## config.mk

```make
export PLATFORM = ihp-sg13g2
export DESIGN_NAME = rtc_hms_counter
export DESIGN_NICKNAME = d
export VERILOG_FILES = /design/src/rtl/rtc_pkg.sv /design/src/rtl/rtc_mod_counter.sv /design/src/rtl/rtc_hms_counter.sv
export SDC_FILE = /design/constraint.sdc
export NUM_CORES = 1
export LEC_CHECK = 0
export BUFFER_PORTS_ARGS = -buffer_cell sg13g2_buf_2
export CAP_MARGIN = 5
export CORE_AREA = 22 22 111 114
export CTS_CLUSTER_DIAMETER = 150
export DETAILED_ROUTE_END_ITERATION = 7
export DIE_AREA = 0 0 133 136
export GPL_ROUTABILITY_DRIVEN = 0
export GPL_TIMING_DRIVEN = 0
export PLACE_DENSITY = 0.9
export RECOVER_POWER = 100
export SYNTH_ARGS = -nofsm -noshare
export SYNTH_HDL_FRONTEND = slang
export SYNTH_SLANG_ARGS = --single-unit
```

## constraint.sdc

```tcl
create_clock -name clk -period 1.5 [get_ports clk]
set_input_delay 0.075 -clock clk [delete_from_list [all_inputs] [get_ports clk]]
set_output_delay 0.075 -clock clk [all_outputs]
set_load 0.01 [all_outputs]
```

## src/rtl/rtc_pkg.sv

```systemverilog
// rtl/rtc_pkg.sv - shared limits and 12-hour display mapping for the hms counter
package rtc_pkg;

    localparam int SEC_MAX = 59;
    localparam int MIN_MAX = 59;
    localparam int HRS_MAX = 23;

    // Internal 24-hour value to 12-hour display value: 0 -> 12, 13..23 -> h-12.
    function automatic logic [31:0] to_12h(input logic [31:0] hours);
        if (hours == 32'd0) begin
            return 32'd12;
        end else if (hours > 32'd12) begin
            return hours - 32'd12;
        end else begin
            return hours;
        end
    endfunction

endpackage

```

## src/rtl/rtc_mod_counter.sv

```systemverilog
// rtl/rtc_mod_counter.sv - modulo (MAX_VAL+1) field counter with load and wrap
//   clk, reset (async active-low), en (advance), load/load_val (overrides en),
//   count (current value), wrap (combinational: en while count == MAX_VAL)
module rtc_mod_counter #(
    parameter int WIDTH   = 6,
    parameter int MAX_VAL = 59
) (
    input  logic             clk,
    input  logic             reset,
    input  logic             en,
    input  logic             load,
    input  logic [WIDTH-1:0] load_val,
    output logic [WIDTH-1:0] count,
    output logic             wrap
);

    logic [WIDTH-1:0] count_q;
    logic [WIDTH-1:0] count_d;
    logic             at_max;

    assign at_max = (count_q == WIDTH'(MAX_VAL));
    assign wrap   = en && at_max;
    assign count  = count_q;

    always_comb begin
        count_d = count_q;
        if (load) begin
            count_d = load_val;
        end else if (en) begin
            count_d = at_max ? '0 : count_q + WIDTH'(1);
        end
    end

    always_ff @(posedge clk or negedge reset) begin
        if (!reset) begin
            count_q <= '0;
        end else begin
            count_q <= count_d;
        end
    end

endmodule

```

## src/rtl/rtc_hms_counter.sv

```systemverilog
// rtl/rtc_hms_counter.sv - hours/minutes/seconds counter with prescaler, load and 12/24h display
//   clk, reset (async active-low), run, mode_12h
//   load, load_sec/min/hrs -> load_err
//   count_sec/min/hrs, pm, sec_stb/min_stb/hrs_stb/day_stb
//   alarm_en, alarm_hrs, alarm_min -> alarm_hit (logic present only with RTC_HMS_ALARM_EN)
module rtc_hms_counter
    import rtc_pkg::*;
#(
    parameter int TICKS_PER_SEC = 100,
    parameter int CNT_W         = 6,
    parameter int PRE_W         = 16
) (
    input  logic             clk,
    input  logic             reset,
    input  logic             run,
    input  logic             mode_12h,
    input  logic             load,
    input  logic [CNT_W-1:0] load_sec,
    input  logic [CNT_W-1:0] load_min,
    input  logic [CNT_W-1:0] load_hrs,
    output logic             load_err,
    output logic [CNT_W-1:0] count_sec,
    output logic [CNT_W-1:0] count_min,
    output logic [CNT_W-1:0] count_hrs,
    output logic             pm,
    output logic             sec_stb,
    output logic             min_stb,
    output logic             hrs_stb,
    output logic             day_stb,
    input  logic             alarm_en,
    input  logic [CNT_W-1:0] alarm_hrs,
    input  logic [CNT_W-1:0] alarm_min,
    output logic             alarm_hit
);

    logic [PRE_W-1:0] pre_q, pre_d;
    logic             tick;
    logic             load_ok, load_bad;
    logic             sec_en;
    logic             sec_wrap, min_wrap, hrs_wrap;
    logic [CNT_W-1:0] sec_val, min_val, hrs_val;
    logic             sec_stb_q, min_stb_q, hrs_stb_q, day_stb_q, load_err_q;

    assign tick = run && (pre_q == PRE_W'(TICKS_PER_SEC - 1));

    assign load_ok  = load && (load_sec <= CNT_W'(SEC_MAX))
                           && (load_min <= CNT_W'(MIN_MAX))
                           && (load_hrs <= CNT_W'(HRS_MAX));
    assign load_bad = load && !load_ok;

    // A valid load swallows a coincident tick so the new time starts a full second.
    assign sec_en = tick && !load_ok;

    always_comb begin
        pre_d = pre_q;
        if (load_ok) begin
            pre_d = '0;
        end else if (run) begin
            pre_d = tick ? '0 : pre_q + PRE_W'(1);
        end
    end

    always_ff @(posedge clk or negedge reset) begin
        if (!reset) begin
            pre_q      <= '0;
            sec_stb_q  <= 1'b0;
            min_stb_q  <= 1'b0;
            hrs_stb_q  <= 1'b0;
            day_stb_q  <= 1'b0;
            load_err_q <= 1'b0;
        end else begin
            pre_q      <= pre_d;
            sec_stb_q  <= sec_en;
            min_stb_q  <= sec_wrap;
            hrs_stb_q  <= min_wrap;
            day_stb_q  <= hrs_wrap;
            load_err_q <= load_bad;
        end
    end

    rtc_mod_counter #(.WIDTH(CNT_W), .MAX_VAL(SEC_MAX)) u_sec (
        .clk(clk), .reset(reset), .en(sec_en), .load(load_ok),
        .load_val(load_sec), .count(sec_val), .wrap(sec_wrap)
    );

    rtc_mod_counter #(.WIDTH(CNT_W), .MAX_VAL(MIN_MAX)) u_min (
        .clk(clk), .reset(reset), .en(sec_wrap), .load(load_ok),
        .load_val(load_min), .count(min_val), .wrap(min_wrap)
    );

    rtc_mod_counter #(.WIDTH(CNT_W), .MAX_VAL(HRS_MAX)) u_hrs (
        .clk(clk), .reset(reset), .en(min_wrap), .load(load_ok),
        .load_val(load_hrs), .count(hrs_val), .wrap(hrs_wrap)
    );

    assign count_sec = sec_val;
    assign count_min = min_val;
    assign count_hrs = mode_12h ? CNT_W'(to_12h(32'(hrs_val))) : hrs_val;
    assign pm        = (hrs_val >= CNT_W'(12));
    assign sec_stb   = sec_stb_q;
    assign min_stb   = min_stb_q;
    assign hrs_stb   = hrs_stb_q;
    assign day_stb   = day_stb_q;
    assign load_err  = load_err_q;

`ifdef RTC_HMS_ALARM_EN
    logic [CNT_W-1:0] nxt_min, nxt_hrs;
    logic             alarm_valid;
    logic             alarm_hit_q;

    // Time the counter is about to show; only a seconds wrap can land on hh:mm:00.
    always_comb begin
        nxt_min = min_wrap ? '0 : min_val + CNT_W'(1);
        nxt_hrs = hrs_val;
        if (min_wrap) begin
            nxt_hrs = hrs_wrap ? '0 : hrs_val + CNT_W'(1);
        end
    end

    assign alarm_valid = (alarm_hrs <= CNT_W'(HRS_MAX)) && (alarm_min <= CNT_W'(MIN_MAX));

    always_ff @(posedge clk or negedge reset) begin
        if (!reset) begin
            alarm_hit_q <= 1'b0;
        end else begin
            alarm_hit_q <= alarm_en && alarm_valid && sec_wrap
                           && (nxt_min == alarm_min) && (nxt_hrs == alarm_hrs);
        end
    end

    assign alarm_hit = alarm_hit_q;
`else
    logic unused_alarm;
    assign unused_alarm = ^{alarm_en, alarm_hrs, alarm_min};
    assign alarm_hit    = 1'b0;
`endif

endmodule

```

==> results of run 1 <==
[cell usage in the layout, fill, tap and decap left out, drive strengths merged]
| master | count |
|---|---|
| a22oi | 6 |
| a21o | 2 |
| buf | 94 |
| nand2b | 4 |
| or4 | 2 |
| and4 | 2 |
| nand3b | 3 |
| nand2 | 29 |
| and3 | 2 |
| mux2 | 5 |
| nand4 | 13 |
| xnor2 | 8 |
| nor4 | 10 |
| and2 | 8 |
| tielo | 1 |
| xor2 | 9 |
| nor3 | 15 |
| o21ai | 24 |
| inv | 20 |
| nor2b | 2 |
| nor2 | 28 |
| dlygate4sd3 | 1 |
| or3 | 1 |
| a21oi | 16 |
| dfrbpq | 39 |
| or2 | 4 |
| a221oi | 1 |
| nand3 | 16 |
[cell type report]
cell class	instances	area share
Clock inverter	1	0.00110
Tie cell	1	0.00147
Inverter	19	0.0209
Sequential cell	39	0.386
Timing Repair Buffer	74	0.120
Clock buffer	9	0.0264
Buffer	12	0.0194
Multi-Input combinational cell	210	0.424
[layer usage]
metal / global-route usage / wire, µm
Metal3: 0.0958 / 3660
Metal5: 0 / 0
Metal4: 0 / 525
Metal2: 0.182 / 4860
[critical path, cell delays in order (launching register included)]
cell and delay (ps):
dfrbpq_1 240, nand4_1 160, buf_1 150, or4_1 270
nor4_1 200, mux2_1 210, a21o_1 110
[power by group through the flow]
stage	sequential [mW]	combinational [mW]	clock, mW
finish	1.66	0.421	0.455
global route	1.68	0.466	0.498
CTS	1.66	0.438	0.463
detailed placement	1.68	0.428	0
global placement	1.67	0.404	0
floorplan	1.66	0.251	0
[state kept, by name, summed over array words and instances, names as in the netlist]
name,flops
load_err,1
u_sec.count,6
u_hrs.count,6
min_stb,1
pre_q,16
u_min.count,6
sec_stb,1
day_stb,1
hrs_stb,1
[cell families after synthesis]
logic type | Yosys count | share of synthesized area
AOI/OAI and AO/OA | 49 | 0.111
buffers and inverters | 32 | 0.0490
and+or+nand+nor | 139 | 0.306
other | 1 | 0.00172
DFF | 39 | 0.453
xor gates and xnor gates | 17 | 0.0585
muxes | 5 | 0.0215
[timing repair]
item / CTS / global route
hold buffers: 0 / 1
endpoints found under the hold margin: 0 / 1
pin swaps: 3 / 4
endpoints found under the setup margin: 3 / 8
resized for setup: 0 / 1
setup buffers: 5 / 9
[worst max path at each step]
stage                     slack [ps]                  startpoint                          to  cells after the start
after floorplan                  210  u_sec.count[3]$_DFFE_PN0P_  u_hrs.count[2]$_DFFE_PN0P_                      5
after global placement            70        pre_q[2]$_DFFE_PN0P_  u_min.count[2]$_DFFE_PN0P_                      5
after detailed placement         -20        pre_q[7]$_DFFE_PN0P_  u_hrs.count[3]$_DFFE_PN0P_                      7
after CTS                         30        pre_q[7]$_DFFE_PN0P_  u_min.count[2]$_DFFE_PN0P_                      8
after global routing               7        pre_q[7]$_DFFE_PN0P_  u_hrs.count[3]$_DFFE_PN0P_                      8
final                             60  u_sec.count[0]$_DFFE_PN0P_  u_hrs.count[2]$_DFFE_PN0P_                      6
[stage by stage]
step / total power [mW] / setup WS (ps)
5_1_grt: 2.64 / 7.13
4_1_cts: 2.56 / 32.0
6_report: 2.54 / 56.2
2_1_floorplan: 1.91 / 213
3_5_place_dp: 2.11 / -21.5
3_3_place_gp: 2.08 / 74.7
==> qor.csv, run 1 <==
stage,metric,value,unit
logic_synthesis,synth warn,1,
critical_path,critical setup path kind,reg -> reg,
final_layout,filler instances,441,
die,core area,0.00806,mm²
detailed_routing,DR WL/cell,24.8,µm
clock_tree,Num Clock Sinks,39,
timing,clock skew,5.11,ps
min_path,Min-Delay Path Class,in -> reg,
logic_synthesis,Synth Instances,282,
logic_synthesis,ys flop type,dfrbpq_1,
critical_path,CP Capture Type,flip-flop,
critical_path,CP required,1610,ps
timing,Slew headroom,0.863,
detailed_routing,vias after detailed routing,2322,
die,IO Pins,61,
power,P per Cell Area,514,mW/mm²
logic_synthesis,post-synthesis sequential area ratio,0.453,
logic_synthesis,#FFs+latches synth,39,
status,status,completed,
die,Starting Density,0.524,
final_layout,fin util,0.614,
global_route,global-route wire length before repair,13500,µm
place,Post-DP Area,0.00473,mm²
timing,fin crit share,0.963,
clock_tree,Root Buffer,buf_4,
global_route,initial antenna violation count,0,
die,standard-cell rows,24,
die,die height,136,µm
timing,Least-Margin Pin Slew,344,ps
clock_tree,Worst-Skew Late Latency,220,ps
logic_synthesis,Synth Net Count,318,
critical_path,worst r2r dst,u_hrs.count[2]$_DFFE_PN0P_,
final_layout,Final Instance Area,0.00494,mm²
power,Comb power frac,0.166,
detailed_routing,Antenna Violating Nets Remaining,0,
global_route,Global Route Usage Sum,0.0665,
place,Post-DP HPWL,6980,µm
power,part of the power in registers,0.655,
logic_synthesis,Post-synth top cells,"39 x dfrbpq_1, 29 x nand2_1, 28 x nor2_1",
power,Sw Pwr,583,µW
detailed_routing,DRT Pass-1 Iters,4,
timing,hold_ws,12.5,ps
final_layout,Nets,402,
place,port bufs,46,
power,Clock power frac,0.179,
timing,unrepaired setup endpoints after global routing,false,
global_route,vias in the first global route,2187,
final_layout,footprint of the multi-input gates,0.00210,mm²
final_layout,n_diodes,0,
clock_tree,CTS max path bufs,2,
timing,"Slew Viols, Final",0,
timing,Fin. Hold Viols,0,
critical_path,Worst R2R Start,u_sec.count[0]$_DFFE_PN0P_,
clock_tree,TritonCTS clock tree,built,
detailed_routing,vias per cell,6.36,
critical_path,flop2flop setup slack,60,ps
timing,setup_tns,0,ps
clock_tree,htree depth,3,
final_layout,area delta synth->final,17.2,%
clock_tree,cts bufs inserted,9,
logic_synthesis,Synth cell types,31,
power,Peak supply drop,12.9,mV
place,placed insts,341,
logic_synthesis,post-synth top area share,0.453,
flow_run,max-cap violation count,0,
global_route,largest net degree at the start of global routing,9,
detailed_routing,final wirelength,9040,µm
timing,max-fanout violation count,0,
critical_path,worst-path fanout max,5,
power,Pint,1.96,mW
logic_synthesis,cell taking the most area after synthesis,dfrbpq_1,
logic_synthesis,synth top area cells,"dfrbpq_1 45%, o21ai_1 5.2%, nand2_1 5.0%",
critical_path,WP data arrival,1550,ps
detailed_routing,DRC,0,
min_path,WHS Path Cells,3,
detailed_routing,First DRT Iteration DRCs,171,
clock_tree,Clock transition at path regs,40,ps
final_layout,register area,0.00191,mm²
critical_path,Startpoint Class,flip-flop,
final_layout,Layout Cells excl Fill,365,
die,die area,0.0181,mm²
logic_synthesis,most common cell in the netlist,dfrbpq_1,
global_route,Overflow after GRT,0,
critical_path,Worst Reg-to-Reg Cells,6,
power,switch share,0.229,
timing,fin crit period,1440,ps
timing,Finish-stage setup viols,0,
die,die width,133,µm
logic_synthesis,syn_area_per_cell,15.0,µm²
final_layout,share of cells above drive strength 1,0.110,
die,Tapcells,0,
min_path,min-delay src,load_sec[1],
power,Static Leak,216,nW
timing,Max Clk Rate,693,MHz
min_path,Worst Hold Path EP,u_sec.count[1]$_DFFE_PN0P_,
logic_synthesis,Synth Cell Area,0.00422,mm²
Power figures use the tool's default switching activity.
==> inputs of run 2 (changes only) <==
--- a/config.mk
+++ b/config.mk
@@ -7,14 +7,15 @@
 export LEC_CHECK = 0
 export BUFFER_PORTS_ARGS = -buffer_cell sg13g2_buf_2
 export CAP_MARGIN = 5
-export CORE_AREA = 22 22 111 114
+export CORE_AREA = 22 22 108 111
 export CTS_CLUSTER_DIAMETER = 150
 export DETAILED_ROUTE_END_ITERATION = 7
-export DIE_AREA = 0 0 133 136
+export DIE_AREA = 0 0 130 133
 export GPL_ROUTABILITY_DRIVEN = 0
 export GPL_TIMING_DRIVEN = 0
 export PLACE_DENSITY = 0.9
 export RECOVER_POWER = 100
 export SYNTH_ARGS = -nofsm -noshare
 export SYNTH_HDL_FRONTEND = slang
+export SYNTH_HIERARCHICAL = 1
 export SYNTH_SLANG_ARGS = --single-unit
==> qor.csv, run 2 <==
stage,metric,value,unit
status,status,"complete, but fails checks",
status,failing checks,setup timing,
logic_synthesis,#FFs+latches synth,39,
timing,unrepaired setup endpoints after global routing,true,
critical_path,worst-path fanout max,3,
die,die height,133,µm
timing,max-fanout violation count,0,
clock_tree,cts bufs inserted,9,
logic_synthesis,most common cell in the netlist,dfrbpq_1,
timing,clock skew,6.64,ps
detailed_routing,final wirelength,8620,µm
logic_synthesis,Synth Cell Area,0.00386,mm²
clock_tree,CTS max path bufs,2,
power,Static Leak,192,nW
logic_synthesis,synth top area cells,"dfrbpq_1 49%, nand2_1 5.6%, xor2_1 5.6%",
detailed_routing,DRT Pass-1 Iters,5,
global_route,largest net degree at the start of global routing,9,
logic_synthesis,Synth Instances,234,
critical_path,Worst Setup SP,pre_q[7]$_DFFE_PN0P_,
timing,fin crit share,1.41,
die,IO Pins,61,
power,Peak supply drop,4.56,mV
global_route,Overflow after GRT,0,
logic_synthesis,synth warn,6,
die,Tapcells,0,
clock_tree,htree depth,3,
critical_path,Startpoint Class,flip-flop,
logic_synthesis,syn_area_per_cell,16.5,µm²
final_layout,"commonest non-fill, non-tap cells in the layout","58 x buf_1, 38 x buf_2, 30 x dfrbpq_1, 29 x nand2_1, 23 x o21ai_1",
critical_path,flop2flop setup slack,-620,ps
power,Tot Pwr,2.59,mW
final_layout,largest reg by FF count,pre_q,
logic_synthesis,Synth Net Count,270,
timing,Slew headroom,0.903,
timing,Finish-stage setup viols,16,
final_layout,Layout Cells excl Fill,338,
place,Setup WS pre-CTS,-1500,ps
clock_tree,Root Buffer,buf_4,
final_layout,n_diodes,0,
flow_run,max-cap violation count,0,
detailed_routing,vias after detailed routing,2097,
logic_synthesis,Post-synth top cells,"39 x dfrbpq_1, 30 x nand2_1, 23 x o21ai_1",
timing,"Slew Viols, Final",0,
critical_path,CP required,1610,ps
place,Post-DP Area,0.00442,mm²
clock_tree,Worst-Skew Late Latency,230,ps
min_path,Min-Delay Path Class,in -> reg,
final_layout,fin util,0.651,
timing,setup_tns,-5680,ps
critical_path,WP data arrival,2230,ps
detailed_routing,Antenna Violating Nets Remaining,0,
timing,fin crit period,2120,ps
logic_synthesis,post-synthesis sequential area ratio,0.494,
timing,hold_ws,10.7,ps
final_layout,Largest register FFs,16,
critical_path,critical setup path kind,reg -> reg,
die,die area,0.0173,mm²
critical_path,CP Capture Type,flip-flop,
die,die width,130,µm
timing,Fin. Hold Viols,0,
global_route,global-route wire length before repair,13300,µm
die,standard-cell rows,23,
clock_tree,Clock transition at path regs,40,ps
logic_synthesis,Synth cell types,27,
detailed_routing,First DRT Iteration DRCs,129,
global_route,initial antenna violation count,0,
timing,Max Clk Rate,472,MHz
place,placed insts,297,
final_layout,"most common cell after layout, fill and taps aside",buf_1,
global_route,Global Route Usage Sum,0.0690,
die,core area,0.00747,mm²
min_path,min-delay src,load_hrs[2],
power,P per Cell Area,533,mW/mm²
detailed_routing,vias per cell,6.20,
detailed_routing,DR WL/cell,25.5,µm
final_layout,area delta synth->final,25.9,%
final_layout,Final Instance Area,0.00487,mm²
logic_synthesis,ys flop type,dfrbpq_1,
logic_synthesis,post-synth top area share,0.494,
place,port bufs,46,
final_layout,Nets,369,
timing,Least-Margin Pin Slew,243,ps
timing,setup ws final,-620,ps
place,Post-DP HPWL,6210,µm
detailed_routing,DRC,0,
die,Starting Density,0.517,
final_layout,share of cells above drive strength 1,0.198,
logic_synthesis,cell taking the most area after synthesis,dfrbpq_1,
global_route,vias in the first global route,2041,
critical_path,Worst R2R Start,pre_q[7]$_DFFE_PN0P_,
clock_tree,Num Clock Sinks,39,
clock_tree,TritonCTS clock tree,built,
[run 2: cell count changes after synthesis, moves of 3 or more]
cell,previous run,this run
and2_1,8,2
nand2b_1,4,7
and3_1,2,8
nor2_1,28,15
xnor2_1,8,12
inv_1,19,7
buf_2,1,6
a22oi_1,6,0
mux2_1,5,2
buf_1,11,2
a21oi_1,16,7
xor2_1,9,15
nand3_1,16,9
[run 2: power by group]
part / total (mW) / switching [mW] / internal, mW
clock network: 0.511 / 0.245 / 0.267
registers: 1.67 / 0.0940 / 1.57
logic: 0.415 / 0.223 / 0.191
total: 2.59 / 0.562 / 2.03
[run 2: path summary, 6_finish.rpt]
kind | to | cells after the start
max | u_hrs/count[4]$_DFFE_PN0P_ | 12
min | u_hrs/count[2]$_DFFE_PN0P_ | 3
max reg2reg | u_hrs/count[4]$_DFFE_PN0P_ | 12
min reg2reg | pre_q[0]$_DFFE_PN0P_ | 2
max in group asynchronous | day_stb$_DFF_PN0_ | 4
min in group asynchronous | pre_q[2]$_DFFE_PN0P_ | 2
[run 2: per-layer routing]
layer	track usage	up-vias	part of all wire	wire length (µm)
Metal5	0	-	0.0012	10
Metal1	-	1052	-	-
Metal2	0.198	959	0.56	4800
Metal3	0.0920	84	0.39	3330
Metal4	0.00137	2	0.055	478
[run 2: cell type report]
cell class                      count  area (µm²)
Buffer                              8        68.9
Clock buffer                       15         174
Clock inverter                      1        5.44
Fill cell                         363        2600
Inverter                            7        38.1
Multi-Input combinational cell    179        1890
Sequential cell                    39        1930
Tie cell                            1        7.26
Timing Repair Buffer               88         757
[run 2: critical path: stages, from the launching register on]
cell	delay, ps
dfrbpq_2	180
nand2b_1	90
nor4_2	120
and4_2	190
nor2b_2	120
nand3_1	140
nor4_2	200
nand3_1	170
nor4_2	230
buf_1	140
and4_1	190
a21oi_1	80
or3_1	150
[run 2: cell families (layout without fill, tap and decap cells)]
logic type / Yosys count / count (layout) / synth area share
and+or+nand+nor: 119 / 119 / 0.292
DFF: 39 / 39 / 0.494
AOI/OAI and AO/OA: 31 / 31 / 0.0737
xor gates and xnor gates: 27 / 27 / 0.101
buffers and inverters: 15 / 119 / 0.0277
muxes: 2 / 2 / 0.00939
other: 1 / 1 / 0.00188
[run 2: timing repair]
| item | CTS | global route |
|---|---|---|
| pin swaps | 12 | 6 |
| endpoints found under the hold margin | 3 | 1 |
| hold buffers | 3 | 1 |
| endpoints found under the setup margin | 21 | 20 |
| setup buffers | 24 | 6 |
| resized for setup | 12 | 6 |
==> inputs of run 3 (changes only) <==
--- a/config.mk
+++ b/config.mk
@@ -8,12 +8,12 @@
 export BUFFER_PORTS_ARGS = -buffer_cell sg13g2_buf_2
 export CAP_MARGIN = 5
 export CORE_AREA = 22 22 108 111
-export CTS_CLUSTER_DIAMETER = 150
+export CTS_CLUSTER_DIAMETER = 80
 export DETAILED_ROUTE_END_ITERATION = 7
 export DIE_AREA = 0 0 130 133
 export GPL_ROUTABILITY_DRIVEN = 0
 export GPL_TIMING_DRIVEN = 0
-export PLACE_DENSITY = 0.9
+export PLACE_DENSITY = 0.77
 export RECOVER_POWER = 100
 export SYNTH_ARGS = -nofsm -noshare
 export SYNTH_HDL_FRONTEND = slang
==> qor.csv, run 3 (synthesized netlist as in run 2, its figures left out) <==
stage,metric,value,unit
status,status,"complete, but fails checks",
status,failing checks,setup timing,
clock_tree,Root Buffer,buf_4,
timing,Max Clk Rate,482,MHz
min_path,Min-Delay Path Class,in -> reg,
die,die height,133,µm
place,port bufs,46,
clock_tree,Clock transition at path regs,40,ps
power,switch share,0.214,
power,part of the power in registers,0.661,
timing,"Slew Viols, Final",0,
final_layout,Final Instance Area,0.00499,mm²
critical_path,CP required,1610,ps
power,Clock power frac,0.191,
critical_path,Worst Setup SP,pre_q[7]$_DFFE_PN0P_,
critical_path,Startpoint Class,flip-flop,
clock_tree,Worst-Skew Late Latency,230,ps
timing,max-fanout violation count,0,
timing,unrepaired setup endpoints after global routing,true,
final_layout,Largest register FFs,16,
final_layout,largest reg by FF count,pre_q,
global_route,largest net degree at the start of global routing,9,
final_layout,share of cells above drive strength 1,0.218,
timing,Least-Margin Pin Slew,259,ps
detailed_routing,vias after detailed routing,2044,
power,Comb power frac,0.147,
critical_path,Worst R2R Start,pre_q[7]$_DFFE_PN0P_,
detailed_routing,First DRT Iteration DRCs,89,
clock_tree,htree depth,3,
clock_tree,CTS max path bufs,2,
power,P per Cell Area,508,mW/mm²
global_route,global-route wire length before repair,13000,µm
die,die width,130,µm
die,Starting Density,0.517,
global_route,initial antenna violation count,0,
min_path,min-delay src,load_min[0],
critical_path,critical setup path kind,reg -> reg,
critical_path,WP data arrival,2190,ps
die,Tapcells,0,
final_layout,"commonest non-fill, non-tap cells in the layout","65 x buf_1, 40 x buf_2, 31 x dfrbpq_1, 28 x nand2_1, 23 x o21ai_1",
timing,Slew headroom,0.897,
clock_tree,cts bufs inserted,9,
final_layout,"most common cell after layout, fill and taps aside",buf_1,
detailed_routing,DRT Pass-1 Iters,4,
timing,fin crit share,1.38,
final_layout,Nets,382,
detailed_routing,final wirelength,8180,µm
die,core area,0.00747,mm²
detailed_routing,Antenna Violating Nets Remaining,0,
global_route,Global Route Usage Sum,0.0678,
place,Post-DP HPWL,5760,µm
timing,Finish-stage setup viols,18,
critical_path,CP Capture Type,flip-flop,
timing,fin crit period,2080,ps
place,Setup WS pre-CTS,-1470,ps
clock_tree,Num Clock Sinks,39,
critical_path,worst-path fanout max,3,
power,Pint,1.99,mW
power,Sw Pwr,542,µW
global_route,vias in the first global route,2019,
global_route,Overflow after GRT,0,
timing,clock skew,6.62,ps
final_layout,area delta synth->final,29.1,%
detailed_routing,DRC,0,
flow_run,max-cap violation count,0,
final_layout,fin util,0.668,
detailed_routing,vias per cell,5.87,
timing,setup ws final,-575,ps
detailed_routing,DR WL/cell,23.5,µm
timing,Fin. Hold Viols,0,
final_layout,n_diodes,0,
timing,hold_ws,13.7,ps
die,standard-cell rows,23,
place,Post-DP Area,0.00442,mm²
timing,setup_tns,-6720,ps
power,Peak supply drop,9.31,mV
clock_tree,TritonCTS clock tree,built,
die,IO Pins,61,
power,Static Leak,180,nW
die,die area,0.0173,mm²
[run 3: per-layer routing]
metal	GRT usage	up-vias	routed length, µm
Metal1	-	1072	-
Metal2	0.193	885	4580
Metal3	0.0924	87	3200
Metal4	0	0	396
Metal5	0	-	0
[run 3: worst max-delay path, cell delays in order (launching register included)]
cell and delay (ps):
dfrbpq_2 190, nand2b_1 90, nor4_2 130, and4_1 180, nor2b_2 120, nand3_1 140
buf_1 100, buf_1 70, buf_1 70, buf_1 60, buf_1 60, buf_1 60
buf_1 60, buf_1 60, buf_1 60, buf_1 60, buf_1 60, buf_2 90
o21ai_1 90, o21ai_1 70, mux2_1 120
[run 3: final timing paths]
check	depth (start not counted)	to	slack, ps
max in group asynchronous	4	day_stb$_DFF_PN0_	750
setup / recovery	20	u_sec/count[5]$_DFFE_PN0P_	-580
min in group asynchronous	2	u_sec/count[0]$_DFFE_PN0P_	180
setup reg to reg	20	u_sec/count[5]$_DFFE_PN0P_	-580
hold / removal	3	u_min/count[0]$_DFFE_PN0P_	10
hold reg to reg	2	pre_q[15]$_DFFE_PN0P_	330
[run 3: metrics by stage]
step                total power, mW  instances
CTS                            2.54        346
detailed placement             2.05        297
global route                   2.64        348
floorplan                      1.87        234
finish                         2.54        348
global placement               2.02        280
[run 3: layout make-up]
cell class,count,area [µm²]
fill,383,2480
sequential,39,1930
multi-input combinational,179,1910
timing repair buffer,101,882
clock buffer,12,152
buffer,8,65.3
inverter,7,38.1
tie,1,7.26
clock inverter,1,5.44
[run 3: power by group through the flow]
stage               logic, mW  registers [mW]  clock network [mW]
finish                  0.374            1.68               0.486
global route            0.416            1.69               0.538
global placement        0.315            1.70                   0
CTS                     0.376            1.67               0.495
detailed placement      0.358            1.69                   0
floorplan               0.177            1.69                   0
[run 3: timing repair]
item / 4_1_cts / 5_1_grt
resized for setup: 14 / 18
setup buffers: 45 / 22
pin swaps: 14 / 9
setup endpoints to repair: 18 / 22
endpoints found under the hold margin: 1 / 2
hold buffers: 1 / 2
